===== config.mk =====
export PLATFORM = asap7
export DESIGN_NAME = epd_scan_ctrl_flat
export DESIGN_NICKNAME = d
export VERILOG_FILES = /design/src/rtl/epd_scan_ctrl_if.sv /design/src/rtl/epd_scan_ctrl.sv /design/src/flat_wrapper.sv
export SDC_FILE = /design/constraint.sdc
export NUM_CORES = 1
export LEC_CHECK = 0
export ABC_AREA = 0
export BUFFER_PORTS_ARGS = -buffer_cell BUFx2_ASAP7_75t_R
export CAP_MARGIN = 20
export CORE_AREA = 0.8 0.8 11.2 11.4
export CORNER = BC
export CTS_CLUSTER_SIZE = 28
export DETAILED_ROUTE_END_ITERATION = 12
export DIE_AREA = 0 0 12 12.2
export GPL_TIMING_DRIVEN = 1
export PLACE_DENSITY_LB_ADDON = 0.05
export SLEW_MARGIN = 25
export SYNTH_ARGS = -nofsm -noshare
export SYNTH_HDL_FRONTEND = slang
export SYNTH_SLANG_ARGS = --single-unit

===== constraint.sdc =====
# times in ps, capacitances in fF
create_clock -name clk -period 300 [get_ports clk]
set_input_delay 45 -clock clk [delete_from_list [all_inputs] [get_ports clk]]
set_output_delay 45 -clock clk [all_outputs]
set_load 2 [all_outputs]

===== src/rtl/epd_scan_ctrl_if.sv =====
// ---------------------------------------------------------------------------
// epd_scan_ctrl_if
//
// Purpose
//   Pixel word stream between the upstream waveform/LUT stage and the EPD scan
//   controller. The controller does not stall the upstream stage. When it
//   takes a word it pulses pix_ready for one clk. If pix_valid is low in that
//   clk, the source drivers receive a zero word.
//
// Signals
//   pix_data   [SD_WIDTH]  source word presented by the upstream stage
//   pix_valid  1           pix_data holds a real word
//   pix_ready  1           the controller consumes pix_data on this clk
//
// Modports
//   master  upstream pixel pipeline (drives data/valid, observes ready)
//   slave   epd_scan_ctrl (observes data/valid, drives ready)
// ---------------------------------------------------------------------------
interface epd_scan_ctrl_if #(
  parameter int SD_WIDTH = 16
);

  logic [SD_WIDTH-1:0] pix_data;
  logic                pix_valid;
  logic                pix_ready;

  modport master (
    output pix_data,
    output pix_valid,
    input  pix_ready
  );

  modport slave (
    input  pix_data,
    input  pix_valid,
    output pix_ready
  );

endinterface : epd_scan_ctrl_if


===== src/rtl/epd_scan_ctrl.sv =====
// ---------------------------------------------------------------------------
// epd_scan_ctrl
//
// Purpose
//   EPD panel scan controller. It produces gate-driver (GD) and source-driver
//   (SD) timing for num_frames frames per start request. It also streams pixel
//   words from the upstream waveform/LUT stage onto the source data bus.
//   Parameters set the panel geometry, the bus width and the clock ratio.
//
//   A free-running divider produces one "tick" every CLK_DIV clks. All
//   scan-phase counters advance only on a tick. The divider MSB is driven out
//   as the source-driver clock. epd_sd is loaded on the tick clk, so each
//   word is stable well before the next rising edge of epd_sdclk.
//
//   Scan phases per frame:
//     START      PRESCAN+1 ticks   SPV / gate start pulse
//     ROW_START  H_FP+1 ticks      latch-enable phase
//     ROW_DATA   H_ACTIVE ticks    one word per tick
//     ROW_END    H_BP+1 ticks      gate clock (CKV) phase
//     GAP        FRAME_GAP ticks   gate outputs disabled between frames
//
// Configuration
//   EPD_SCAN_UNDERRUN_EN  defined: underrun is a sticky flag. It is set when
//                         a word is taken while pix_valid is low. Only rst or
//                         an accepted start clears it.
//                         undefined: underrun is tied low.
//
// Ports
//   clk         in   system clock
//   rst         in   synchronous, active-high reset
//   start       in   1-clk request, only sampled in IDLE
//   num_frames  in   [8] frames to scan, latched on start; 0 ignores start
//   pix         if   epd_scan_ctrl_if.slave pixel stream (pix_data/valid/ready)
//   busy        out  high from the accepted start until the return to IDLE
//   frame_done  out  1-clk pulse at the end of each completed frame
//   underrun    out  sticky starvation flag (see Configuration)
//   epd_gdoe    out  gate driver output enable
//   epd_gdclk   out  gate driver shift clock (CKV)
//   epd_gdsp    out  gate driver start pulse (SPV, active low)
//   epd_sdclk   out  source driver clock (free-running divider MSB)
//   epd_sdle    out  source driver latch enable
//   epd_sdoe    out  source driver output enable
//   epd_sdce0   out  source driver chip enable (active low)
//   epd_sd      out  [SD_WIDTH] source data, registered
// ---------------------------------------------------------------------------
module epd_scan_ctrl #(
  parameter int SD_WIDTH  = 16,
  parameter int H_ACTIVE  = 200,
  parameter int V_ACTIVE  = 600,
  parameter int H_FP      = 2,
  parameter int H_BP      = 2,
  parameter int PRESCAN   = 47,
  parameter int FRAME_GAP = 8,
  parameter int CLK_DIV   = 4
) (
  input  logic                clk,
  input  logic                rst,
  input  logic                start,
  input  logic [7:0]          num_frames,
  epd_scan_ctrl_if.slave      pix,
  output logic                busy,
  output logic                frame_done,
  output logic                underrun,
  output logic                epd_gdoe,
  output logic                epd_gdclk,
  output logic                epd_gdsp,
  output logic                epd_sdclk,
  output logic                epd_sdle,
  output logic                epd_sdoe,
  output logic                epd_sdce0,
  output logic [SD_WIDTH-1:0] epd_sd
);

  function automatic int max2(input int a, input int b);
    return (a > b) ? a : b;
  endfunction

  // The horizontal counter is shared by every phase. It must be wide enough
  // for the longest phase and must have bit 4 for the START decode
  // (PRESCAN >= 16 guarantees that).
  localparam int H_MAX = max2(max2(max2(PRESCAN, H_FP), max2(H_ACTIVE, H_BP)), FRAME_GAP);
  localparam int H_W   = $clog2(H_MAX + 1);
  localparam int V_W   = (V_ACTIVE > 1) ? $clog2(V_ACTIVE) : 1;
  localparam int DIV_W = $clog2(CLK_DIV);

  typedef enum logic [2:0] {
    S_IDLE,
    S_START,
    S_ROW_START,
    S_ROW_DATA,
    S_ROW_END,
    S_GAP
  } state_t;

  // -------------------------------------------------------------------------
  // Tick generator. CLK_DIV is a power of two, so the counter wraps naturally.
  // -------------------------------------------------------------------------
  logic [DIV_W-1:0] div;
  logic             tick;

  // NOTE: sequential state uses non-blocking (<=) assignments. All flops then
  // sample the values from before the edge, whatever order the blocks run in.
  always_ff @(posedge clk) begin
    if (rst) div <= '0;
    else     div <= div + 1'b1;
  end

  assign tick      = &div;
  assign epd_sdclk = div[DIV_W-1];

  // -------------------------------------------------------------------------
  // Scan FSM: state and counter registers
  // -------------------------------------------------------------------------
  state_t     state, state_nxt;
  logic [H_W-1:0] h, h_nxt;
  logic [V_W-1:0] v, v_nxt;
  logic [7:0]     frames_left, frames_nxt;
  logic           start_ok;
  logic           frame_end;

  // Panel control levels decoded from the current phase. They are registered
  // below so the panel pins are glitch-free.
  logic gdoe_d, gdclk_d, gdsp_d, sdle_d, sdoe_d, sdce0_d;

  assign start_ok = (state == S_IDLE) && start && (num_frames != 8'd0);

  always_ff @(posedge clk) begin
    if (rst) begin
      state       <= S_IDLE;
      h           <= '0;
      v           <= '0;
      frames_left <= '0;
    end else begin
      state       <= state_nxt;
      h           <= h_nxt;
      v           <= v_nxt;
      frames_left <= frames_nxt;
    end
  end

  // -------------------------------------------------------------------------
  // Scan FSM: next state, counters and panel levels
  // -------------------------------------------------------------------------
  // NOTE: every signal this block drives gets a default first. Any path that
  // leaves one unassigned would infer a latch.
  always_comb begin
    state_nxt  = state;
    h_nxt      = h;
    v_nxt      = v;
    frames_nxt = frames_left;
    frame_end  = 1'b0;
    gdoe_d     = 1'b1;
    gdclk_d    = 1'b0;
    gdsp_d     = 1'b1;
    sdle_d     = 1'b0;
    sdoe_d     = 1'b0;
    sdce0_d    = 1'b1;

    unique case (state)
      S_IDLE: begin
        gdoe_d = 1'b0;
        if (start_ok) begin
          state_nxt  = S_START;
          h_nxt      = '0;
          v_nxt      = '0;
          frames_nxt = num_frames;
        end
      end

      S_START: begin
        // The SPV pulse is low once h reaches 16. CKV toggles with h[3].
        gdsp_d  = ~h[4];
        gdclk_d = h[3];
        if (tick) begin
          if (h == H_W'(PRESCAN)) begin
            state_nxt = S_ROW_START;
            h_nxt     = '0;
            v_nxt     = '0;
          end else begin
            h_nxt = h + 1'b1;
          end
        end
      end

      S_ROW_START: begin
        gdclk_d = 1'b1;
        sdle_d  = ~h[1];
        if (tick) begin
          if (h == H_W'(H_FP)) begin
            state_nxt = S_ROW_DATA;
            h_nxt     = '0;
          end else begin
            h_nxt = h + 1'b1;
          end
        end
      end

      S_ROW_DATA: begin
        gdclk_d = 1'b1;
        sdoe_d  = 1'b1;
        sdce0_d = 1'b0;
        if (tick) begin
          if (h == H_W'(H_ACTIVE - 1)) begin
            state_nxt = S_ROW_END;
            h_nxt     = '0;
          end else begin
            h_nxt = h + 1'b1;
          end
        end
      end

      S_ROW_END: begin
        gdclk_d = h[1];
        if (tick) begin
          if (h == H_W'(H_BP)) begin
            h_nxt = '0;
            if (v == V_W'(V_ACTIVE - 1)) begin
              state_nxt = S_GAP;
              frame_end = 1'b1;
            end else begin
              state_nxt = S_ROW_START;
              v_nxt     = v + 1'b1;
            end
          end else begin
            h_nxt = h + 1'b1;
          end
        end
      end

      S_GAP: begin
        gdoe_d = 1'b0;
        if (tick) begin
          if (h == H_W'(FRAME_GAP - 1)) begin
            h_nxt      = '0;
            frames_nxt = frames_left - 8'd1;
            state_nxt  = (frames_left == 8'd1) ? S_IDLE : S_START;
          end else begin
            h_nxt = h + 1'b1;
          end
        end
      end

      default: begin
        state_nxt = S_IDLE;
        h_nxt     = '0;
        v_nxt     = '0;
      end
    endcase
  end

  // -------------------------------------------------------------------------
  // Handshake and status
  // -------------------------------------------------------------------------
  assign pix.pix_ready = (state == S_ROW_DATA) && tick;
  assign busy          = (state != S_IDLE);

  // -------------------------------------------------------------------------
  // Registered panel pins, frame pulse and source data
  // -------------------------------------------------------------------------
  always_ff @(posedge clk) begin
    if (rst) begin
      epd_gdoe   <= 1'b0;
      epd_gdclk  <= 1'b0;
      epd_gdsp   <= 1'b1;
      epd_sdle   <= 1'b0;
      epd_sdoe   <= 1'b0;
      epd_sdce0  <= 1'b1;
      frame_done <= 1'b0;
      epd_sd     <= '0;
    end else begin
      epd_gdoe   <= gdoe_d;
      epd_gdclk  <= gdclk_d;
      epd_gdsp   <= gdsp_d;
      epd_sdle   <= sdle_d;
      epd_sdoe   <= sdoe_d;
      epd_sdce0  <= sdce0_d;
      frame_done <= frame_end;
      // A starved word is driven as zero. The panel never sees stale data.
      if (pix.pix_ready) epd_sd <= pix.pix_valid ? pix.pix_data : '0;
    end
  end

  // -------------------------------------------------------------------------
  // Underrun flag
  // -------------------------------------------------------------------------
`ifdef EPD_SCAN_UNDERRUN_EN
  logic underrun_q;

  always_ff @(posedge clk) begin
    if (rst)                                 underrun_q <= 1'b0;
    else if (start_ok)                       underrun_q <= 1'b0;
    else if (pix.pix_ready && !pix.pix_valid) underrun_q <= 1'b1;
  end

  assign underrun = underrun_q;
`else
  assign underrun = 1'b0;
`endif

endmodule : epd_scan_ctrl


===== src/flat_wrapper.sv =====
// flat-port wrapper written by rule: the top's interface ports become plain ports
module epd_scan_ctrl_flat 
#(
  parameter int SD_WIDTH  = 16,
  parameter int H_ACTIVE  = 200,
  parameter int V_ACTIVE  = 600,
  parameter int H_FP      = 2,
  parameter int H_BP      = 2,
  parameter int PRESCAN   = 47,
  parameter int FRAME_GAP = 8,
  parameter int CLK_DIV   = 4
)
  (clk, rst, start, num_frames, busy, frame_done, underrun, epd_gdoe, epd_gdclk, epd_gdsp, epd_sdclk, epd_sdle, epd_sdoe, epd_sdce0, epd_sd, pix_pix_data, pix_pix_valid, pix_pix_ready);
  epd_scan_ctrl_if #(.SD_WIDTH(SD_WIDTH)) pix_i ();
  input  logic clk;
  input  logic rst;
  input  logic start;
  input  logic [7:0] num_frames;
  output logic busy;
  output logic frame_done;
  output logic underrun;
  output logic epd_gdoe;
  output logic epd_gdclk;
  output logic epd_gdsp;
  output logic epd_sdclk;
  output logic epd_sdle;
  output logic epd_sdoe;
  output logic epd_sdce0;
  output logic [SD_WIDTH-1:0] epd_sd;
  input wire logic [$bits(pix_i.pix_data)-1:0] pix_pix_data;
  input wire logic [$bits(pix_i.pix_valid)-1:0] pix_pix_valid;
  output wire logic [$bits(pix_i.pix_ready)-1:0] pix_pix_ready;
  assign pix_i.pix_data = pix_pix_data;
  assign pix_i.pix_valid = pix_pix_valid;
  assign pix_pix_ready = pix_i.pix_ready;
  epd_scan_ctrl #(.SD_WIDTH(SD_WIDTH), .H_ACTIVE(H_ACTIVE), .V_ACTIVE(V_ACTIVE), .H_FP(H_FP), .H_BP(H_BP), .PRESCAN(PRESCAN), .FRAME_GAP(FRAME_GAP), .CLK_DIV(CLK_DIV)) u_core (.clk(clk), .rst(rst), .start(start), .num_frames(num_frames), .pix(pix_i), .busy(busy), .frame_done(frame_done), .underrun(underrun), .epd_gdoe(epd_gdoe), .epd_gdclk(epd_gdclk), .epd_gdsp(epd_gdsp), .epd_sdclk(epd_sdclk), .epd_sdle(epd_sdle), .epd_sdoe(epd_sdoe), .epd_sdce0(epd_sdce0), .epd_sd(epd_sd));
endmodule

==> metrics.md, run 1 <==
| Metric | Value |
|---|---|
| Result of the run | `finished, final reports clean` |
| Vias in the first global route | `3077` |
| Max transition margin | `62.85%` |
| Synth warn | `1` |
| Post-CTS Setup Inserts | `0` |
| Die ar. | `146.4 um2` |
| Crit path kind | `register to output pin` |
| Input/output buffers | `53` |
| Post-DRT Antenna Nets | `0` |
| PostCTS Resize Cnt | `0` |
| Routed via count | `3330` |
| Nets | `438` |
| Leakage | `30.75 nW` |
| H-tree Lvls | `2` |
| Worst-skew pair later-pin latency | `45 ps` |
| Number of core rows | `39` |
| Flop2flop setup slack | `42 ps` |
| Sw Pwr | `379.7 uW` |
| Area share of and/or/nand/nor cells after synthesis | `31.34%` |
| Post-synthesis xor/xnor area fraction | `1.810%` |
| Post-synth top area share | `35.55%` |
| Initial cell density of the core | `40.57%` |
| Worst-margin pin slew | `118.9 ps` |
| Compound-Gate Fraction of Synth Area | `22.12%` |
| Comb pwr share | `47.0%` |
| WL per Instance | `1.773 um` |
| DRC Markers | `0` |
| I/O pin count | `55` |
| Clock Sinks | `54` |
| Clk root buf | `BUFx2` |
| Adder-cell area share of the yosys netlist | `0%` |
| Sequential cell area | `15.75 um2` |
| Synth Register Bits | `54` |
| Seq/Total Area, Yosys | `35.55%` |
| DRT iter0 DRCs | `90` |
| Synth cell types | `35` |
| Final setup fails | `0` |
| Area of the multi-input gates | `24.48 um2` |
| Finished Core Util | `45.94%` |
| HP Class | `input port to register` |
| Final hold violation count | `0` |
| Power Internal | `585.2 uW` |
| Gr usage total | `7.172%` |
| Routed wire length | `867 um` |
| TritonCTS Buffers | `5` |
| Routability congestion estimate | `0.5308` |
| Setup_tns | `0 ps` |
| Period utilization | `90.04%` |
| # diodes | `0` |
| Final max-slew violation count | `0` |
| Post-route minimum period | `270.1 ps` |
| Grt ovf | `0` |
| Hpwl dp | `635.2 um` |
| Crit-path max FO | `8` |
| Avg Synthesized Cell Area | `0.1220 um2` |
| Clock transition at the registers of the reported paths | `37 ps` |
| Fmax | `3702 MHz` |
| Sequential power share | `38.0%` |
| Area Overhead vs Synth | `13.23%` |
| Pwr dens | `19240 mW/mm2` |
| Worst vdd ir | `4.423 mV` |
| Crit path DAT | `225 ps` |
| Clock Path Buffers | `2` |
| First-pass GRT wire length | `1398 um` |
| Share of layout cells above drive strength 1 | `32.60%` |
| Startpoint types | `register` |
| Area contributors post-synth | `DFFHQNx1, AND3x1, OA21x2` |
| Syn Nets | `391` |
| Die Wd | `12 um` |
| RSZ-0062 raised after global routing | `no` |
| Die Y | `12.20 um` |
| Router iterations before antenna repair | `2` |
| Req. time, crit path | `255 ps` |
| CP endpoint kind | `output pin` |
| Core ar. | `109.2 um2` |
| Syn Inst Count | `363` |
| Hold_buf cts | `0` |
| Pin count of the biggest net entering global routing | `24` |
| Fill cell count | `618` |
| Post-synth top area cell | `DFFHQNx1` |
| TritonCTS clock tree | `done` |
| Post-Syn Area | `44.29 um2` |
| Worst Skew | `5.088 ps` |
| Max cap viols | `0` |
| Main combinational cell family by area after synthesis | `simple AND/OR/NAND/NOR gates` |
| Clock power share | `15.0%` |
| Vias per cell | `6.810` |
| Net Sw Frac | `39.35%` |
through the flow:
| step | setup WS [ps] | hold WS (ps) | cells | total power, mW | area (um2) |
|---|---|---|---|---|---|
| after floorplan | 75.24 | 45.32 | 363 | 0.7716 | 44.29 |
| after global placement | 53.05 | 47.87 | 481 | 0.8311 | 49.38 |
| after detailed placement | 48.32 | 48.23 | 481 | 0.8288 | 49.38 |
| after CTS | 27.52 | 18.76 | 489 | 0.9682 | 50.16 |
| after global routing | 19.43 | 17.10 | 489 | 1.002 | 50.16 |
| final | 29.87 | 21.15 | 489 | 0.9649 | 50.16 |
state kept, by name, indices dropped and copies added (netlist names):
register,flops
u_core.state,3
u_core.h,8
u_core.frames_left,8
u_core.div,2
u_core.epd_sdle,1
u_core.epd_gdclk,1
u_core.v,10
u_core.frame_done,1
u_core.epd_sd,16
u_core.epd_gdsp,1
u_core.epd_sdoe,1
u_core.epd_sdce0,1
u_core.epd_gdoe,1
Yosys cell counts:
cell      instances
OAI21x1           8
DFFHQNx1         54
BUFx2            14
AO22x1            3
AO221x2           1
BUFx3             7
AO32x1            9
TIELOx1           1
OR3x1            13
INVx1            48
AND3x2            1
OA211x2           4
OR4x1            12
OR2x2             5
XOR2x2            5
NOR3x1            2
AOI211x1          2
OR5x1             7
AO33x2            1
NAND3x1           1
AND3x1           34
AND3x4            1
AO22x2            1
NOR2x1           25
AND4x1            4
AOI21x1          11
NAND3x2           2
NAND2x1          16
AOI22x1           1
BUFx6f            2
AO21x1           19
AOI221x1          1
AND2x2           14
OA21x2           28
AND5x1            6
worst max-delay path, cell delays in order (launching register included):
cell and delay (ps):
DFFHQNx1 62, INVx1 34, AND3x2 31, AND3x1 30, BUFx2 20
final timing paths:
| path | startpoint | end | depth (start not counted) |
|---|---|---|---|
| max | u_core.state[1]$_SDFFE_PP0P_ | pix_pix_ready | 4 |
| min | pix_pix_data[14] | u_core.epd_sd[14]$_SDFFE_PP0P_ | 3 |
| max reg2reg | u_core.state[2]$_SDFFE_PP0P_ | u_core.state[0]$_SDFFE_PP0P_ | 6 |
| min reg2reg | u_core.frames_left[7]$_SDFFE_PP0P_ | u_core.frames_left[7]$_SDFFE_PP0P_ | 2 |
logic make-up (layout without fill, tap and decap cells):
family	Yosys count	after routing
DFF	54	54
buffers and inverters	71	119
xor gates and xnor gates	5	5
and+or+nand+nor	143	143
AOI/OAI and AO/OA	89	89
other	1	1
placed cells by master (no fill, tap or decap), types with 5 or more instances in the layout:
| cell | synthesis | layout |
|---|---|---|
| BUFx2 | 14 | 59 |
| DFFHQNx1 | 54 | 54 |
| INVx1 | 48 | 48 |
| AND3x1 | 34 | 34 |
| OA21x2 | 28 | 28 |
| NOR2x1 | 25 | 25 |
| AO21x1 | 19 | 19 |
| NAND2x1 | 16 | 16 |
| AND2x2 | 14 | 14 |
| OR3x1 | 13 | 13 |
| OR4x1 | 12 | 12 |
| AOI21x1 | 11 | 11 |
| BUFx3 | 7 | 10 |
| AO32x1 | 9 | 9 |
| OAI21x1 | 8 | 8 |
| OR5x1 | 7 | 7 |
| AND5x1 | 6 | 6 |
| OR2x2 | 5 | 5 |
| XOR2x2 | 5 | 5 |
area by class of cell:
| class | instances | share of cell area [%] |
|---|---|---|
| tie | 1 | 0.08721 |
| inverter | 48 | 4.186 |
| timing repair buffer | 63 | 9.448 |
| clock inverter | 1 | 0.2035 |
| clock buffer | 7 | 1.337 |
| sequential | 54 | 31.40 |
| tap | 78 | 4.535 |
| multi-input combinational | 237 | 48.81 |
metal layers:
layer  wire [um]  global-route usage (%)  vias up
M1             -                       -     1357
M2           400                   17.25     1792
M3           396                   13.70      141
M4            42                   1.792       40
M5            27                   2.298        0
M6             0                       0        0
M7             0                       0        -
power groups by stage:
stage	registers (mW)	clock network, mW	logic, mW
finish	0.366	0.145	0.454
global placement	0.377	0	0.454
CTS	0.367	0.149	0.452
global route	0.370	0.157	0.476
detailed placement	0.377	0	0.452
floorplan	0.356	0	0.416
(Power assumes the default switching activity.)
==> inputs of run 2 (changes only) <==
--- a/config.mk
+++ b/config.mk
@@ -6,13 +6,13 @@
 export NUM_CORES = 1
 export LEC_CHECK = 0
 export ABC_AREA = 0
-export BUFFER_PORTS_ARGS = -buffer_cell BUFx2_ASAP7_75t_R
 export CAP_MARGIN = 20
 export CORE_AREA = 0.8 0.8 11.2 11.4
 export CORNER = BC
 export CTS_CLUSTER_SIZE = 28
 export DETAILED_ROUTE_END_ITERATION = 12
 export DIE_AREA = 0 0 12 12.2
+export DONT_BUFFER_PORTS = 1
 export GPL_TIMING_DRIVEN = 1
 export PLACE_DENSITY_LB_ADDON = 0.05
 export SLEW_MARGIN = 25
==> run 2 against run 1 <==
Clock power is 8% lower. Flip-flop and latch count stayed put. Routed wire length is 0.12% lower. Critical path type unchanged. Critical endpoint unchanged.
==> metrics.md, run 2 (synthesized netlist as in run 1, its figures left out) <==
| Metric | Value |
|---|---|
| Largest stage delay, worst path | `72 ps (was 62 ps)` |
| Result of the run | `finished, final reports clean (unchanged)` |
| I/O pin count | `55 (unchanged)` |
| Final hold violation count | `0 (unchanged)` |
| Die ar. | `146.4 um2 (unchanged)` |
| H-tree Lvls | `2 (unchanged)` |
| Leakage | `27.62 nW (was 30.75 nW)` |
| Commonest non-fill, non-tap cell in the layout | `DFFHQNx1 (was BUFx2)` |
| Setup_tns | `0 ps (unchanged)` |
| Area Overhead vs Synth | `4.674% (was 13.23%)` |
| Gr usage total | `7.122% (was 7.172%)` |
| Clock Path Buffers | `2 (unchanged)` |
| DRT iter0 DRCs | `89 (was 90)` |
| RSZ-0062 raised after global routing | `no (unchanged)` |
| Clk root buf | `BUFx2 (unchanged)` |
| Routability congestion estimate | `0.5291 (was 0.5308)` |
| Reg with most FFs | `u_core.epd_sd (unchanged)` |
| Hpwl dp | `610.2 um (was 635.2 um)` |
| Final Cell Area | `46.36 um2 (was 50.16 um2)` |
| Placement Cell Area | `45.34 um2 (was 49.38 um2)` |
| Fmax | `3458 MHz (was 3702 MHz)` |
| Worst-margin pin slew | `98.34 ps (was 118.9 ps)` |
| Non-Filler Instances | `436 (was 489)` |
| Commonest cells after routing, fill and taps aside | `DFFHQNx1, INVx1, AND3x1 (was BUFx2, DFFHQNx1, INVx1)` |
| Largest register FFs | `16 (unchanged)` |
| Post-CTS Setup Inserts | `0 (unchanged)` |
| Worst-skew pair later-pin latency | `47 ps (was 45 ps)` |
| Req. time, crit path | `255 ps (about the same)` |
| Max transition margin | `69.27% (was 62.85%)` |
| Nets | `385 (was 438)` |
| Post-Place Setup Slack | `49.63 ps (was 48.32 ps)` |
| CP bufs+invs | `2 (unchanged)` |
| Input/output buffers | `0 (was 53)` |
| Final max-slew violation count | `0 (unchanged)` |
| TritonCTS Buffers | `5 (unchanged)` |
| Grt ovf | `0 (unchanged)` |
| Pwr dens | `20150 mW/mm2 (was 19240 mW/mm2)` |
| Die Wd | `12 um (unchanged)` |
| Worst hold slack | `3.635 ps (was 21.15 ps)` |
| Number of core rows | `39 (unchanged)` |
| Vias per cell | `7.245 (was 6.810)` |
| Largest registers | `u_core.epd_sd x16, u_core.v x10 (unchanged)` |
| Crit-path slowest cell | `DFFHQNx1 (unchanged)` |
| Clock Sinks | `54 (unchanged)` |
| Delay-heaviest family, CP | `flip-flops (unchanged)` |
| PostCTS Resize Cnt | `0 (unchanged)` |
| # diodes | `0 (unchanged)` |
| Post-DRT Antenna Nets | `0 (unchanged)` |
| Period utilization | `96.39% (was 90.04%)` |
| Crit-path cells | `INVx1, AND3x2, AND3x1, BUFx3 (was INVx1, AND3x2, AND3x1, BUFx2)` |
| Crit-path max FO | `33 (was 8)` |
| Vias in the first global route | `2846 (was 3077)` |
| Clock transition at the registers of the reported paths | `36 ps (was 37 ps)` |
| Pin count of the biggest net entering global routing | `34 (was 24)` |
| Routed wire length | `866 um (was 867 um)` |
| WL per Instance | `1.986 um (was 1.773 um)` |
| Routed via count | `3159 (was 3330)` |
| Worst Skew | `6.625 ps (was 5.088 ps)` |
| Max cap viols | `0 (unchanged)` |
| First-pass GRT wire length | `1374 um (was 1398 um)` |
| Final setup fails | `0 (unchanged)` |
| Placed cells | `426 (was 481)` |
| HP Class | `input port to register (unchanged)` |
| Final WS setup | `10.83 ps (was 29.87 ps)` |
| Post-route minimum period | `289.2 ps (was 270.1 ps)` |
| Router iterations before antenna repair | `3 (was 2)` |
| Startpoint types | `register (unchanged)` |
| Die Y | `12.20 um (unchanged)` |
| Crit path kind | `register to output pin (unchanged)` |
| DRC Markers | `0 (unchanged)` |
| Core ar. | `109.2 um2 (unchanged)` |
| CP endpoint kind | `output pin (unchanged)` |
| TritonCTS clock tree | `done (unchanged)` |
| Worst vdd ir | `4.726 mV (was 4.423 mV)` |
| Share of layout cells above drive strength 1 | `22.63% (was 32.60%)` |
| Crit path DAT | `244 ps (was 225 ps)` |
| Initial cell density of the core | `40.57% (unchanged)` |
run 2: metal layers:
metal,global-route usage (%),routed length [um],vias up,share of wire [%]
M1,-,-,1251,-
M2,17.25,379,1726,44
M3,13.30,399,144,46
M4,2.113,57,38,6.6
M5,2.214,31,0,3.6
M6,0,0,0,0
M7,0,0,-,0
run 2: timing repair:
item | 4_1_cts | 5_1_grt
hold buffers | 1 | 1
endpoints found under the hold margin | 11 | 1
setup endpoints to repair | 0 | 0
run 2: path summary, 6_finish.rpt:
path	start	endpoint	slack, ps	cells after the start
setup / recovery	u_core.state[0]$_SDFFE_PP0P_	pix_pix_ready	11	4
hold / removal	rst	u_core.frames_left[1]$_SDFFE_PP0P_	4	2
setup reg to reg	u_core.state[0]$_SDFFE_PP0P_	u_core.h[1]$_SDFFE_PP0P_	50	6
hold reg to reg	u_core.frames_left[7]$_SDFFE_PP0P_	u_core.frames_left[7]$_SDFFE_PP0P_	50	2
run 2: stage by stage:
stage / power, mW / utilization (%)
final: 0.9344 / 42.47
after global routing: 0.9700 / 42.47
after CTS: 0.9399 / 42.40
after detailed placement: 0.8108 / 41.53
after global placement: 0.8136 / 41.53
after floorplan: 0.7716 / -
run 2: area by class of cell:
| class | count | area (um2) |
|---|---|---|
| repair buffers | 10 | 0.8456 |
| clock inverters | 2 | 0.3937 |
| clock buffers | 6 | 0.4811 |
| fillers | 586 | 62.81 |
| inverters | 48 | 2.100 |
| multi-input cells | 237 | 24.48 |
| well taps | 78 | 2.274 |
| tie cells | 1 | 0.04374 |
| flip-flops and latches | 54 | 15.75 |
run 2: power by group:
| part | switching (mW) | leakage (nW) | total, mW | internal (mW) |
|---|---|---|---|---|
| clock | 0.0960 | 0.447 | 0.133 | 0.0369 |
| sequential | 0.0453 | 8.78 | 0.365 | 0.320 |
| combinational | 0.236 | 18.4 | 0.436 | 0.200 |
| total | 0.377 | 27.6 | 0.934 | 0.557 |
==> inputs of run 3 (changes only) <==
--- a/config.mk
+++ b/config.mk
@@ -7,14 +7,15 @@
 export LEC_CHECK = 0
 export ABC_AREA = 0
 export CAP_MARGIN = 20
-export CORE_AREA = 0.8 0.8 11.2 11.4
+export CORE_AREA = 1 1 11.4 11.6
 export CORNER = BC
 export CTS_CLUSTER_SIZE = 28
 export DETAILED_ROUTE_END_ITERATION = 12
-export DIE_AREA = 0 0 12 12.2
+export DIE_AREA = 0 0 12.4 12.6
 export DONT_BUFFER_PORTS = 1
 export GPL_TIMING_DRIVEN = 1
 export PLACE_DENSITY_LB_ADDON = 0.05
+export RECOVER_POWER = 100
 export SLEW_MARGIN = 25
 export SYNTH_ARGS = -nofsm -noshare
 export SYNTH_HDL_FRONTEND = slang
==> run 3 against run 2 <==
First-iteration DRC count is 15% lower. Clock power about the same. Setup slack improved by 6.7 ps. Critical path depth unchanged. Sequential power fell by 2%. Critical path type unchanged. Largest cell class unchanged. Highest routed layer unchanged.
==> metrics.md, run 3 (synthesized netlist as in run 1, its figures left out) <==
| Metric | Value |
|---|---|
| Leakage | `27.23 nW (was 27.62 nW)` |
| Grt ovf | `0 (unchanged)` |
| Net Sw Frac | `41.36% (was 40.35%)` |
| Commonest non-fill, non-tap cell in the layout | `DFFHQNx1 (unchanged)` |
| Reg with most FFs | `u_core.epd_sd (unchanged)` |
| # diodes | `0 (unchanged)` |
| TritonCTS Buffers | `5 (unchanged)` |
| Worst Skew | `5.651 ps (was 6.625 ps)` |
| Pwr dens | `20030 mW/mm2 (was 20150 mW/mm2)` |
| Power Internal | `539.7 uW (was 557.4 uW)` |
| Startpoint types | `register (unchanged)` |
| Routability congestion estimate | `0.5307 (was 0.5291)` |
| Number of core rows | `38 (was 39)` |
| Post-CTS Setup Inserts | `0 (unchanged)` |
| Req. time, crit path | `255 ps (about the same)` |
| Placed cells | `423 (was 426)` |
| Post-DRT Antenna Nets | `0 (unchanged)` |
| Worst vdd ir | `5.911 mV (was 4.726 mV)` |
| Max cap viols | `0 (unchanged)` |
| Crit-path max FO | `33 (unchanged)` |
| Die Y | `12.60 um (was 12.20 um)` |
| Routed via count | `3101 (was 3159)` |
| Sw Pwr | `380.7 uW (was 377.0 uW)` |
| Setup_tns | `0 ps (unchanged)` |
| Sequential power share | `38.9% (was 39.1%)` |
| Comb pwr share | `46.6% (was 46.7%)` |
| HP Class | `input port to register (unchanged)` |
| Fill cell count | `561 (was 586)` |
| Hpwl dp | `624.7 um (was 610.2 um)` |
| Vias per cell | `7.162 (was 7.245)` |
| Pin count of the biggest net entering global routing | `34 (unchanged)` |
| Clock power share | `14.5% (was 14.2%)` |
| TritonCTS clock tree | `done (unchanged)` |
| Crit path kind | `register to output pin (unchanged)` |
| Clock transition at the registers of the reported paths | `40 ps (was 36 ps)` |
| Die Wd | `12.40 um (was 12 um)` |
| H-tree Lvls | `2 (unchanged)` |
| CP endpoint kind | `output pin (unchanged)` |
| Gr usage total | `6.891% (was 7.122%)` |
| RSZ-0062 raised after global routing | `no (unchanged)` |
| Result of the run | `finished, final reports clean (unchanged)` |
| I/O pin count | `55 (unchanged)` |
| Area Overhead vs Synth | `3.753% (was 4.674%)` |
| Core ar. | `106.4 um2 (was 109.2 um2)` |
| Worst-margin pin slew | `100.1 ps (was 98.34 ps)` |
| Period utilization | `94.17% (was 96.39%)` |
| Non-Filler Instances | `433 (was 436)` |
| Clock Sinks | `54 (unchanged)` |
| Final hold violation count | `0 (unchanged)` |
| DRC Markers | `0 (unchanged)` |
| Final max-slew violation count | `0 (unchanged)` |
| Share of layout cells above drive strength 1 | `21.57% (was 22.63%)` |
| Fmax | `3540 MHz (was 3458 MHz)` |
| Worst-skew pair later-pin latency | `47 ps (about the same)` |
| First-pass GRT wire length | `1418 um (was 1374 um)` |
| Final Power | `920.4 uW (was 934.4 uW)` |
| Clock Path Buffers | `2 (unchanged)` |
| Vias in the first global route | `2849 (was 2846)` |
| Initial cell density of the core | `41.64% (was 40.57%)` |
| WL per Instance | `2.072 um (was 1.986 um)` |
| Post-route minimum period | `282.5 ps (was 289.2 ps)` |
| DRT iter0 DRCs | `76 (was 89)` |
| Input/output buffers | `0 (unchanged)` |
| Largest registers | `u_core.epd_sd x16, u_core.v x10 (unchanged)` |
| Commonest cells after routing, fill and taps aside | `DFFHQNx1, INVx1, AND3x1 (unchanged)` |
| Final setup fails | `0 (unchanged)` |
| Crit path DAT | `238 ps (was 244 ps)` |
| Nets | `384 (was 385)` |
| Routed wire length | `897 um (was 866 um)` |
| Largest register FFs | `16 (unchanged)` |
| Clk root buf | `BUFx2 (unchanged)` |
| Max transition margin | `68.71% (was 69.27%)` |
| Router iterations before antenna repair | `4 (was 3)` |
| Die ar. | `156.2 um2 (was 146.4 um2)` |
run 3: cell types whose count changed in the layout (fill, tap and decap cells not counted), sizes merged:
cell,delta
BUF,-2
INV,+1
run 3: timing repair:
action | 4_1_cts | 5_1_grt
hold buffers | 1 | 1
resized for setup | 0 | 0
hold endpoints to repair | 11 | 1
run 3: per-layer routing:
metal | GRT usage [%] | routed length, um | vias to the layer above
M7 | 0 | 0 | -
M6 | 0 | 0 | 0
M5 | 1.939 | 29 | 0
M4 | 2.021 | 62 | 31
M3 | 12.91 | 422 | 146
M2 | 16.95 | 382 | 1674
M1 | - | - | 1250
run 3: worst paths after layout:
| kind | slack (ps) | endpoint | from | cells after the start |
|---|---|---|---|---|
| max | 17 | pix_pix_ready | u_core.state[2]$_SDFFE_PP0P_ | 4 |
| min | 3 | u_core.frames_left[1]$_SDFFE_PP0P_ | rst | 2 |
| max reg2reg | 52 | u_core.v[2]$_SDFFE_PP0P_ | u_core.h[3]$_SDFFE_PP0P_ | 6 |
| min reg2reg | 49 | u_core.frames_left[7]$_SDFFE_PP0P_ | u_core.frames_left[7]$_SDFFE_PP0P_ | 2 |
run 3: stage by stage:
stage	setup slack (ps)	area, um2	hold WS, ps	utilization, %
after CTS	22.35	46.19	1.058	43.42
after floorplan	75.24	44.29	45.32	-
final	17.50	45.96	2.743	43.20
after global routing	8.639	45.96	0.2877	43.20
after detailed placement	54.54	45.26	41.35	42.54
after global placement	56.65	45.26	41.33	42.54
run 3: power by group through the flow:
| stage | Clock, mW | Sequential [mW] | Combinational [mW] |
|---|---|---|---|
| after floorplan | 0 | 0.356 | 0.416 |
| after global placement | 0 | 0.372 | 0.438 |
| after detailed placement | 0 | 0.372 | 0.437 |
| after CTS | 0.137 | 0.362 | 0.439 |
| after global routing | 0.146 | 0.362 | 0.448 |
| final | 0.133 | 0.358 | 0.429 |
run 3: worst max-delay path, stage by stage, from the launching register on:
cell	delay [ps]
DFFHQNx1	64
BUFx2	31
AND3x1	34
AND3x1	24
BUFx6f	20
run 3: cell type report:
type / count / area [um2] / share of cell area [%]
tie: 1 / 0.04374 / 0.09518
clock inverter: 3 / 0.4957 / 1.079
inverter: 48 / 2.100 / 4.569
multi-input combinational: 237 / 24.22 / 52.70
tap: 76 / 2.216 / 4.822
clock buffer: 5 / 0.3645 / 0.7931
sequential: 54 / 15.75 / 34.26
timing repair buffer: 9 / 0.7727 / 1.681
